<file path="src/rtl/ram_burst_ctrl.sv">
// ram_burst_ctrl: turns one burst request into single-cycle accesses on a
// synchronous-read RAM port. Writes are paced by a valid/ready data stream.
// Reads issue one access per cycle. Responses come out one cycle behind their
// accesses. No access ever targets an address above the request's upper
// bound. Addresses never wrap past all-ones back to zero.
module ram_burst_ctrl #(
    parameter int ADDR_W = 8,
    parameter int DATA_W = 8,
    parameter int LEN_W  = 4
) (
    input  logic              clk,
    input  logic              rst_n,

    // Request channel
    input  logic              req_valid,
    output logic              req_ready,
    input  logic              req_write,
    input  logic [ADDR_W-1:0] req_addr,
    input  logic [LEN_W-1:0]  req_len,
    input  logic [ADDR_W-1:0] req_max,

    // Write data stream
    input  logic              wd_valid,
    output logic              wd_ready,
    input  logic [DATA_W-1:0] wd_data,

    // RAM port
    output logic              ram_en,
    output logic              ram_we,
    output logic [ADDR_W-1:0] ram_addr,
    output logic [DATA_W-1:0] ram_wdata,
    input  logic [DATA_W-1:0] ram_rdata,

    // Read response stream (cannot be stalled)
    output logic              rsp_valid,
    output logic [DATA_W-1:0] rsp_data,
    output logic              rsp_last,

    // Error reporting
    output logic              err_range,
    output logic [7:0]        err_count
);

    typedef enum logic [1:0] {
        IDLE  = 2'd0,
        WRITE = 2'd1,
        READ  = 2'd2
    } state_t;

    state_t            state_q, state_d;
    logic [ADDR_W-1:0] cur_addr_q, cur_addr_d;
    logic [LEN_W-1:0]  beats_left_q, beats_left_d;
    logic [ADDR_W-1:0] max_q, max_d;

    logic              rsp_valid_q, rsp_valid_d;
    logic              rsp_last_q, rsp_last_d;
    logic              err_range_q, err_range_d;
    logic [7:0]        err_count_q, err_count_d;

    // Per-beat termination conditions, all derived from the current beat.
    logic              at_max;
    logic              at_top;
    logic              more_beats;
    logic              beat_last;
    logic              beat_trunc;
    logic              beat_fire;

    assign at_max     = (cur_addr_q == max_q);
    assign at_top     = (cur_addr_q == {ADDR_W{1'b1}});
    assign more_beats = (beats_left_q != '0);
    // A beat ends the burst if the count is exhausted, or if the next address
    // would exceed the bound or wrap past all-ones.
    assign beat_last  = !more_beats || at_max || at_top;
    // Ending early while beats remain is a truncation and is reported.
    assign beat_trunc = more_beats && (at_max || at_top);

    // Next-state, datapath updates and combinational handshake/RAM outputs.
    always_comb begin
        state_d      = state_q;
        cur_addr_d   = cur_addr_q;
        beats_left_d = beats_left_q;
        max_d        = max_q;
        rsp_valid_d  = 1'b0;
        rsp_last_d   = 1'b0;
        err_range_d  = 1'b0;
        req_ready    = 1'b0;
        wd_ready     = 1'b0;
        ram_en       = 1'b0;
        ram_we       = 1'b0;
        ram_wdata    = '0;
        beat_fire    = 1'b0;

        unique case (state_q)
            IDLE: begin
                // Held low while reset is asserted so nothing is accepted
                // before the block is out of reset.
                req_ready = rst_n;
                if (req_valid && rst_n) begin
                    cur_addr_d   = req_addr;
                    beats_left_d = req_len;
                    max_d        = req_max;
                    if (req_addr > req_max) begin
                        // Start already out of range: reject, no access.
                        err_range_d = 1'b1;
                    end else if (req_write) begin
                        state_d = WRITE;
                    end else begin
                        state_d = READ;
                    end
                end
            end

            WRITE: begin
                wd_ready = 1'b1;
                if (wd_valid) begin
                    ram_en    = 1'b1;
                    ram_we    = 1'b1;
                    ram_wdata = wd_data;
                    beat_fire = 1'b1;
                end
            end

            READ: begin
                ram_en      = 1'b1;
                beat_fire   = 1'b1;
                // The response for this access appears next cycle.
                rsp_valid_d = 1'b1;
                rsp_last_d  = beat_last;
            end

            default: begin
                state_d = IDLE;
            end
        endcase

        if (beat_fire) begin
            if (beat_last) begin
                state_d     = IDLE;
                err_range_d = beat_trunc;
            end else begin
                cur_addr_d   = cur_addr_q + ADDR_W'(1);
                beats_left_d = beats_left_q - LEN_W'(1);
            end
        end
    end

    // Error counter increments on every pulse and saturates at its maximum.
    always_comb begin
        err_count_d = err_count_q;
        if (err_range_q && (err_count_q != 8'hFF)) begin
            err_count_d = err_count_q + 8'd1;
        end
    end

    // State and burst bookkeeping registers; reset abandons any burst.
    always_ff @(posedge clk or negedge rst_n) begin
        if (!rst_n) begin
            state_q      <= IDLE;
            cur_addr_q   <= '0;
            beats_left_q <= '0;
            max_q        <= '0;
        end else begin
            state_q      <= state_d;
            cur_addr_q   <= cur_addr_d;
            beats_left_q <= beats_left_d;
            max_q        <= max_d;
        end
    end

    // Registered response and error outputs; reset drops a pending response.
    always_ff @(posedge clk or negedge rst_n) begin
        if (!rst_n) begin
            rsp_valid_q <= 1'b0;
            rsp_last_q  <= 1'b0;
            err_range_q <= 1'b0;
            err_count_q <= '0;
        end else begin
            rsp_valid_q <= rsp_valid_d;
            rsp_last_q  <= rsp_last_d;
            err_range_q <= err_range_d;
            err_count_q <= err_count_d;
        end
    end

    assign ram_addr  = cur_addr_q;
    assign rsp_valid = rsp_valid_q;
    assign rsp_last  = rsp_last_q;
    // The RAM itself supplies the one-cycle register stage on read data, so
    // the response data follows ram_rdata, qualified by the registered valid.
    // It is zero whenever no response is valid, including during reset.
    assign rsp_data  = rsp_valid_q ? ram_rdata : '0;
    assign err_range = err_range_q;
    assign err_count = err_count_q;

endmodule

</file>
<file path="config.mk">
export PLATFORM = asap7
export DESIGN_NAME = ram_burst_ctrl
export DESIGN_NICKNAME = d
export VERILOG_FILES = /design/src/rtl/ram_burst_ctrl.sv
export SDC_FILE = /design/constraint.sdc
export NUM_CORES = 1
export LEC_CHECK = 0
export BUFFER_PORTS_ARGS = -buffer_cell BUFx4_ASAP7_75t_R
export CAP_MARGIN = 20
export CORE_MARGIN = 2.5
export CORE_UTILIZATION = 45
export CORNER = TC
export CTS_BUF_LIST = BUFx4_ASAP7_75t_R
export DETAILED_ROUTE_END_ITERATION = 7
export GPL_TIMING_DRIVEN = 0
export PLACE_DENSITY = 0.75
export SLEW_MARGIN = 10
export SYNTH_ARGS = -nofsm -noshare
export SYNTH_HDL_FRONTEND = slang
export SYNTH_SLANG_ARGS = --single-unit
</file>
<file path="constraint.sdc">
# times in ps, capacitances in fF
create_clock -name clk -period 300 [get_ports clk]
set_input_delay 45 -clock clk [delete_from_list [all_inputs] [get_ports clk]]
set_output_delay 45 -clock clk [all_outputs]
set_load 0.5 [all_outputs]
</file>
==> metrics.csv, run 1 <==
metric;value;unit
die_h;13.35;um
grt_pass1_wl;1.261;mm
p_leak;0.03763;uW
nets;405;
crit_path_start;ram_addr[6];
clock_latency;56;ps
hpwlAfterDp;669.7;um
dpl.cell_count;400;
synth_area;31.36;um2
portBuffers;79;
rr_worst_depth;7;
final_cells;425;
antenna_cells;0;
rows;30;
fillers;382;
coreArea;66.92;um2
yosysUniqueCellTypes;41;
numCtsBuffers;5;
finalSetupViolations;11;
hold_viol;0;
syn_avg_cell_area;0.1370;um2
finalWeightedCongestion;0.5292;
p_comb_share;60.5;%
synth.ff_latch_count;33;
layout_setup_ws;-12.10;ps
multiInputGateArea;16.83;um2
num_io_pins;80;
ys.flop_type;DFFASRHQNx1;
ant_nets;0;
routed-via-count;2598;
netlist.area_leader.share;39.89;%
r2r_start;ram_addr[6];
drtPass1Iterations;4;
pwr_density_cell;17880;nW/um2
finalMaxSlewViolations;0;
r2r-end;beats_left_q[1];
synth_top_area_cell;DFFASRHQNx1;
period_share;104.0;%
status;complete, but fails checks;
violations;setup timing;
yosysMostFrequentCell;INVx1;
syn_inst;229;
fin_crit;312.1;ps
r2r_slack;-12;ps
first_global_vias;2528;
synth.area.top_cells;DFFASRHQNx1 (40%), AND2x2 (6.4%), XNOR2x2 (6.1%);
rsz0062_at_grt;yes;
cp_max_fo;7;
fp.dieArea;178.2;um2
vdd_drop_max;4.854;mV
hold_path.class;input port to asynchronous set/reset pin;
grt_overflow;0;
max-slew-margin-rel;72.73;%
seq_area_frac_synth;39.89;%
intPower;514.9;uW
power_frac_seq;29.9;%
p_sw;289.2;uW
area_growth;43.42;%
worst_ep_required_time;338;ps
start_util;46.86;%
clock_sinks;33;
arrival;350;ps
drt-total-wl;819;um
total_power;804.1;uW
whs;0.1106;ps
endpoint_kind;register;
cp-start-kind;register;
max_freq;3.204;GHz
crit_type;register to register;
ys_async_sr_fraction;100.0;%
grt_usage;5.516;%
ctsHoldBuffers;0;
p_clk_share;9.6;%
drive_gt1_share;49.86;%
cts_buffer_depth;2;
die_w;13.35;um
via_per_inst;6.113;
swShare;35.97;%
drv_cap;0;
grt_max_degree;37;
wl_per_cell;1.927;um
cts.clk_slew.worst_paths;20;ps
regArea;12.51;um2
yosysWarnings;1;
endpoint;beats_left_q[1];
root_buffer;BUFx4;
skew;3.611;ps
synth_common_cells;INVx1 (35), DFFASRHQNx1 (33), AND2x2 (23);
drc_errors;0;
drtIter0Drc;71;
final_util;67.21;%
cts_tree;built;
cts_max_level;2;
max_slew.worst_pin.slew;87.27;ps
[through the flow]
step | setup slack, ps | setup TNS (ps) | cell area, um2
after global placement | -30.70 | -207.7 | 42.57
final | -12.10 | -60.52 | 44.98
after CTS | -10.63 | -47.05 | 44.28
after floorplan | -3.629 | -4.535 | 32.76
after detailed placement | -33.24 | -223.6 | 42.57
after global routing | -19.44 | -153.0 | 44.98
[registers in the layout, summed over array words and instances, names as in the netlist]
signal        flops
err_count         8
max_q             8
ram_addr          8
beats_left_q      4
state_q           2
err_range         1
rsp_last          1
rsp_valid         1
[logic make-up after synthesis]
| family | Yosys count | synth area share (%) |
|---|---|---|
| fa+ha+maj | 1 | 0.4184 |
| buf+inv | 41 | 6.509 |
| flops | 33 | 39.89 |
| simple gates | 83 | 24.83 |
| compound gates | 50 | 17.95 |
| other cells | 1 | 0.1395 |
| xor+xnor | 20 | 10.27 |
[critical path, cell delays in order (launching register included)]
cell and delay (ps):
DFFASRHQNx1 77, XOR2x2 37, OR4x1 44, OAI21x1 32, BUFx6f 26, OA21x2 33, AO21x1 21, AO222x2 24
[power by group through the flow]
stage	combinational (uW)	sequential, uW	clock, uW
finish	487	240	77.1
global placement	422	247	0
detailed placement	426	248	0
floorplan	303	239	0
global route	509	245	81.2
CTS	465	241	77.2
[metal layers]
layer | GRT usage [%] | routed length, um | vias to the layer above
M1 | - | - | 1006
M2 | 9.797 | 246 | 1342
M3 | 11.47 | 406 | 184
M5 | 2.804 | 70 | 0
M6 | 0 | 0 | 0
M4 | 2.818 | 96 | 66
M7 | 0 | 0 | -
[cells in the final DEF (no fill, tap or decap), types with 2 or more instances in the layout]
| master | netlist | routed |
|---|---|---|
| AO32x1 | 6 | 6 |
| DFFASRHQNx1 | 33 | 33 |
| XOR2x2 | 7 | 7 |
| OAI21x1 | 3 | 3 |
| OA211x2 | 4 | 4 |
| BUFx3 | 1 | 14 |
| AO21x1 | 17 | 17 |
| BUFx6f | 1 | 4 |
| AND4x1 | 2 | 2 |
| BUFx4 | 0 | 84 |
| BUFx2 | 3 | 4 |
| AO222x2 | 2 | 2 |
| OR2x2 | 4 | 4 |
| AND2x2 | 23 | 23 |
| AND3x1 | 3 | 3 |
| INVx1 | 35 | 34 |
| NOR2x2 | 2 | 2 |
| AND5x1 | 2 | 2 |
| OR3x1 | 14 | 14 |
| AOI21x1 | 2 | 2 |
| INVx2 | 1 | 5 |
| AO21x2 | 3 | 3 |
| NAND2x1 | 9 | 8 |
| OA21x2 | 5 | 5 |
| OA22x2 | 2 | 2 |
| TIEHIx1 | 1 | 33 |
| NOR2x1 | 14 | 14 |
| OR4x1 | 4 | 4 |
| AO22x1 | 2 | 2 |
| XNOR2x2 | 12 | 12 |
[final cells by class]
class | instances | share of cell area (%)
Tie cell | 33 | 3.209
Multi-Input combinational cell | 154 | 37.41
Buffer | 5 | 1.135
Sequential cell | 33 | 27.81
Clock buffer | 5 | 1.135
Inverter | 36 | 3.566
Tap cell | 60 | 3.890
Timing Repair Buffer | 96 | 21.46
Clock inverter | 3 | 0.3890
[worst min path at each step]
| stage | end | slack (ps) | depth (start not counted) | startpoint |
|---|---|---|---|---|
| floorplan | beats_left_q[0] | 24 | 0 | rst_n |
| global placement | err_count[1] | 64 | 1 | rst_n |
| detailed placement | err_count[1] | 65 | 1 | rst_n |
| CTS | err_count[1] | 3 | 1 | rst_n |
| global route | err_count[1] | 2 | 1 | rst_n |
| finish | err_count[1] | 0.1 | 1 | rst_n |
[repair_timing]
action                                  4_1_cts  5_1_grt
endpoints found under the setup margin       13       15
setup buffers                                10        6
cloned                                        1        0
resized for setup                             1        2
pin swaps                                    10       10
No activity file was read; power rests on OpenSTA's default activity.
==> run 2: changes to the inputs <==
PLACE_DENSITY = 0.73   (was 0.75)
clock period = 370 ps   (was 300 ps; I/O delays follow)
==> run 2 against run 1 <==
Against the previous run:
- first-iteration DRC count grew 28%
- worst setup slack better by 45 ps
- critical path type unchanged
- combinational power down 30%
- the run now ends clean
- register-to-register slack gained 45 ps
- power down 25%
==> metrics.csv, run 2 (synthesized netlist as in run 1, its figures left out) <==
metric;value;unit;change
rsz0062_at_grt;no;;
layout_commonest_cell;BUFx4;;
worstSetupPathDepth;7;;unchanged
wl_m2;279;um;+13%
crit_chain;XOR2x2, OR4x1, OAI21x1, NOR2x2, BUFx6f, AOI22x1, AND3x2;;
num_io_pins;80;;unchanged
r2r_start;ram_addr[1];;
whs;12.65;ps;+12.54 ps
dpl.cell_count;400;;unchanged
fillers;402;;+5.2%
numCtsBuffers;5;;unchanged
p_clk_share;10.7;%;+1.1 points
grt_pass1_wl;1.215;mm;-3.6%
portBuffers;79;;unchanged
status;complete, no violations;;
wl_m3;345;um;-15%
finalMaxSlewViolations;0;;unchanged
routed-via-count;2469;;-5.0%
crit_buf_inv;1;;unchanged
grt_max_degree;37;;unchanged
crit_slowest_cell;DFFASRHQNx1;;
coreArea;66.92;um2;unchanged
fp.dieArea;178.2;um2;unchanged
endpoint_kind;register;;
fin_crit;336.9;ps;+24.77 ps
drt-total-wl;778;um;-5.0%
p_sw;220.5;uW;-24%
drtPass1Iterations;3;;-1
period_share;91.04;%;-13 points
hold_path.class;input port to asynchronous set/reset pin;;
max_slew.worst_pin.slew;84.76;ps;-2.507 ps
worst_ep_required_time;409;ps;+71 ps
total_power;603.7;uW;-25%
cp-start-kind;register;;
max-slew-margin-rel;73.51;%;+0.78 points
tns;0;ps;+60.52 ps
r2r_slack;33;ps;+45 ps
cts_tree;built;;
ctsHoldBuffers;0;;unchanged
p_comb_share;56.4;%;-4.1 points
r2r-end;ram_addr[6];;
die_h;13.35;um;unchanged
hpwlAfterDp;667.8;um;-0.28%
finalSetupViolations;0;;-11
final_util;64.68;%;-2.5 points
area_growth;38.03;%;
crit_path_start;ram_addr[1];;
p_leak;0.03481;uW;-7.5%
crit_path_max_incr_delay;80;ps;+3 ps
nets;388;;-4.2%
clock_sinks;33;;unchanged
crit_type;register to register;;
cts_max_level;2;;unchanged
die_w;13.35;um;unchanged
finalWeightedCongestion;0.5051;;-4.6%
cts_buffer_depth;2;;unchanged
drive_gt1_share;46.84;%;-3.0 points
vdd_drop_max;3.420;mV;-30%
rr_worst_depth;7;;unchanged
drtIter0Drc;91;;+28%
rows;30;;unchanged
drv_cap;0;;unchanged
final_cells;408;;-4.0%
skew;3.779;ps;+0.1679 ps
wl_per_cell;1.907;um;-1.0%
first_global_vias;2321;;-8.2%
wl_m4;101;um;+5.2%
root_buffer;BUFx4;;
grt_usage;5.332;%;-0.18 points
crit_family;simple AND/OR/NAND/NOR gates;;
cp_max_fo;10;;+3
start_util;46.86;%;unchanged
pwr_density_cell;13950;nW/um2;-22%
via_per_inst;6.051;;-1.0%
drc_errors;0;;unchanged
cts_setup_buffers;0;;-10
antenna_cells;0;;unchanged
swShare;36.52;%;+0.55 points
cts.clk_slew.worst_paths;22;ps;+2 ps
ant_nets;0;;unchanged
arrival;375;ps;+25 ps
endpoint;ram_addr[6];;
ctsResizeCount;0;;-1
intPower;383.2;uW;-26%
hold_viol;0;;unchanged
clock_latency;55;ps;about the same
power_frac_seq;32.9;%;+3.0 points
grt_overflow;0;;unchanged
mostFrequentLayoutCells;BUFx4 (84), INVx1 (35), DFFASRHQNx1 (33), TIEHIx1 (33), AND2x2 (23);;
max_freq;2.969;GHz;-7.4%
==> run 2: changes by cell type in the layout (fill, tap and decap cells not counted) <==
cell	before	now
INVx1	34	35
NAND2x1	8	9
NAND2x2	1	0
BUFx2	4	3
INVx3	0	2
BUFx6f	4	1
BUFx3	14	1
INVx2	5	2
==> run 2: metrics by stage <==
step	instance area (um2)	setup WS (ps)
5_1_grt	43.29	23.71
2_1_floorplan	32.76	65.33
6_report	43.29	33.14
3_5_place_dp	42.57	39.62
4_1_cts	43.29	35.72
3_3_place_gp	42.57	39.55
==> run 2: worst min-delay path by stage <==
stage                     slack, ps         endpoint    startpoint
final                            13     err_count[2]         rst_n
after global routing             13     err_count[1]         rst_n
after CTS                        14       state_q[0]         rst_n
after detailed placement         73     err_count[7]  err_count[7]
after global placement           72     err_count[7]  err_count[7]
after floorplan                  34  beats_left_q[0]         rst_n
==> run 2: power by group through the flow <==
stage                     Sequential (uW)  Clock (uW)  Combinational (uW)
after global routing                  202        68.4                 359
after detailed placement              201           0                 344
after CTS                             198        65.2                 345
final                                 198        64.6                 341
after floorplan                       194           0                 246
after global placement                201           0                 341
==> run 2: worst register-to-register path: stages, from the launching register on <==
cell,delay [ps]
DFFASRHQNx1,80
XOR2x2,36
OR4x1,47
OAI21x1,44
NOR2x2,34
BUFx6f,31
AOI22x1,18
AND3x2,29
==> run 2: layout make-up <==
| class | instances | area, um2 | share of cell area (%) |
|---|---|---|---|
| Buffer | 5 | 0.4520 | 1.044 |
| Timing Repair Buffer | 79 | 8.063 | 18.63 |
| Tap cell | 60 | 1.750 | 4.042 |
| Inverter | 36 | 1.589 | 3.671 |
| Clock inverter | 3 | 0.2041 | 0.4715 |
| Clock buffer | 5 | 0.5103 | 1.179 |
| Tie cell | 33 | 1.443 | 3.334 |
| Sequential cell | 33 | 12.51 | 28.90 |
| Multi-Input combinational cell | 154 | 16.77 | 38.73 |
==> run 2: routing by layer <==
| metal | part of all wire, % | GRT usage, % |
|---|---|---|
| M2 | 36 | 10.74 |
| M3 | 44 | 10.05 |
| M4 | 13 | 2.974 |
| M5 | 6.6 | 2.397 |
| M6 | 0 | 0 |
| M7 | 0 | 0 |
==> run 3: changes to the inputs <==
CORE_MARGIN = 0.5   (was 2.5)
clock period = 380 ps   (was 370 ps; I/O delays follow)
==> run 3 against run 2 <==
Against the previous run:
- die area decreased by 51%
- clock power decreased by 2%
- power decreased by 2.8%
- utilization unchanged
==> metrics.csv, run 3 (synthesized netlist as in run 1, its figures left out) <==
metric;value;unit;change
grt_pass1_wl;1.033;mm;-15%
p_leak;0.03481;uW;unchanged
fin_crit;337.2;ps;+0.3321 ps
dpl.cell_count;400;;unchanged
rows;30;;unchanged
vdd_drop_max;3.156;mV;-7.7%
fp.dieArea;87.39;um2;-51%
cts.clk_slew.worst_paths;22;ps;about the same
placed_area;42.57;um2;unchanged
crit_path_max_incr_delay;82;ps;+2 ps
numCtsBuffers;5;;unchanged
grt_max_degree;37;;unchanged
hpwlAfterDp;498.5;um;-25%
cp-start-kind;register;;
wl_per_cell;1.534;um;-20%
hold_viol;0;;unchanged
rsz0062_at_grt;no;;
drt-total-wl;626;um;-20%
r2r_slack;43;ps;+10 ps
clock_latency;56;ps;about the same
crit_chain;XOR2x2, OR4x1, OAI21x1, NOR2x2, BUFx6f, AOI22x1, AND3x2;;
crit_type;register to register;;
first_global_vias;2347;;+1.1%
max_slew.worst_pin.slew;80.78;ps;-3.975 ps
drv_cap;0;;unchanged
max-slew-margin-rel;74.75;%;+1.2 points
ant_nets;0;;unchanged
worst_ep_required_time;419;ps;+11 ps
die_w;9.348;um;-30%
die_h;9.348;um;-30%
num_io_pins;80;;unchanged
ctsResizeCount;0;;unchanged
antenna_cells;0;;unchanged
max_freq;2.966;GHz;about the same
cts_setup_buffers;0;;unchanged
wl_m2;230;um;-18%
grt_overflow;0;;unchanged
wl_m4;67;um;-34%
tns;0;ps;unchanged
endpoint_kind;register;;
drtIter0Drc;64;;-30%
cts_buffer_depth;2;;unchanged
final_cells;408;;unchanged
cts_tree;built;;
rr_worst_depth;7;;unchanged
clock_sinks;33;;unchanged
wl_m3;302;um;-12%
finalWeightedCongestion;0.5222;;+3.4%
mostFrequentLayoutCells;BUFx4 (84), INVx1 (35), DFFASRHQNx1 (33), TIEHIx1 (33), AND2x2 (23);;
finalSetupViolations;0;;unchanged
final_area;43.29;um2;unchanged
r2r-end;ram_addr[6];;
hold_path.class;input port to asynchronous set/reset pin;;
via_per_inst;6.123;;+1.2%
arrival;376;ps;about the same
skew;3.840;ps;+0.06143 ps
area_growth;38.03;%;unchanged
start_util;46.86;%;unchanged
grt_usage;9.219;%;+3.9 points
pwr_density_cell;13560;nW/um2;-2.8%
finalMaxSlewViolations;0;;unchanged
layout_commonest_cell;BUFx4;;
coreArea;66.92;um2;unchanged
routed-via-count;2498;;+1.2%
r2r_start;ram_addr[3];;
drtPass1Iterations;2;;-1
period_share;88.74;%;-2.3 points
whs;13.26;ps;+0.6128 ps
nets;388;;unchanged
cts_max_level;2;;unchanged
pre_cts_ws;50.42;ps;+10.79 ps
crit_slowest_cell;DFFASRHQNx1;;
status;complete, no violations;;
drc_errors;0;;unchanged
drive_gt1_share;46.84;%;unchanged
root_buffer;BUFx4;;
cp_max_fo;10;;unchanged
portBuffers;79;;unchanged
layout_setup_ws;42.80;ps;+9.668 ps
ctsHoldBuffers;0;;unchanged
[run 3: cell counts in the layout (fill, tap and decap cells not counted)]
Identical to the previous run, type by type.
[run 3: per-layer routing]
layer / vias to the layer above / GRT usage (%) / part of all wire [%]
M1: 973 / - / -
M2: 1320 / 20.62 / 37
M3: 166 / 18.39 / 48
M4: 39 / 2.724 / 11
M5: 0 / 3.377 / 4.0
M6: 0 / 0 / 0
M7: - / 0 / 0
[run 3: how the worst max path moves through the flow]
stage	startpoint	endpoint	slack, ps	cells after the start
2_1_floorplan	ram_addr[1]	ram_addr[6]	75	7
3_3_place_gp	ram_addr[3]	ram_addr[6]	48	7
3_5_place_dp	ram_addr[3]	ram_addr[6]	50	7
4_1_cts	ram_addr[3]	ram_addr[6]	45	7
5_1_grt	ram_addr[3]	ram_addr[6]	35	7
6_report	ram_addr[3]	ram_addr[6]	43	7
[run 3: final cells by class]
cell class / instances / area (um2)
flip-flops and latches: 33 / 12.51
fillers: 367 / 23.63
plain buffers: 5 / 0.4520
clock inverters: 3 / 0.2041
multi-input cells: 154 / 16.77
inverters: 36 / 1.589
well taps: 60 / 1.750
tie cells: 33 / 1.443
repair buffers: 79 / 8.063
clock buffers: 5 / 0.5103
[run 3: where the power goes]
group          switching (uW)  total, uW  internal, uW
clock network            36.9       63.4          26.6
registers                44.0        194           150
logic                     133        330           197
total                     214        587           373
[run 3: metrics by stage]
step	power [uW]	utilization [%]
4_1_cts	587.7	64.68
2_1_floorplan	428.3	-
6_report	586.9	64.68
3_5_place_dp	525.5	63.62
3_3_place_gp	523.6	63.62
5_1_grt	607.9	64.68
[run 3: critical path, delay by kind of cell, from the launching register on]
family	cells	cell delay, ps
flip-flops	1	82
buffers and inverters	1	31
AND/OR/NAND/NOR	3	108
AO/OA/AOI/OAI	2	60
XOR/XNOR	1	36
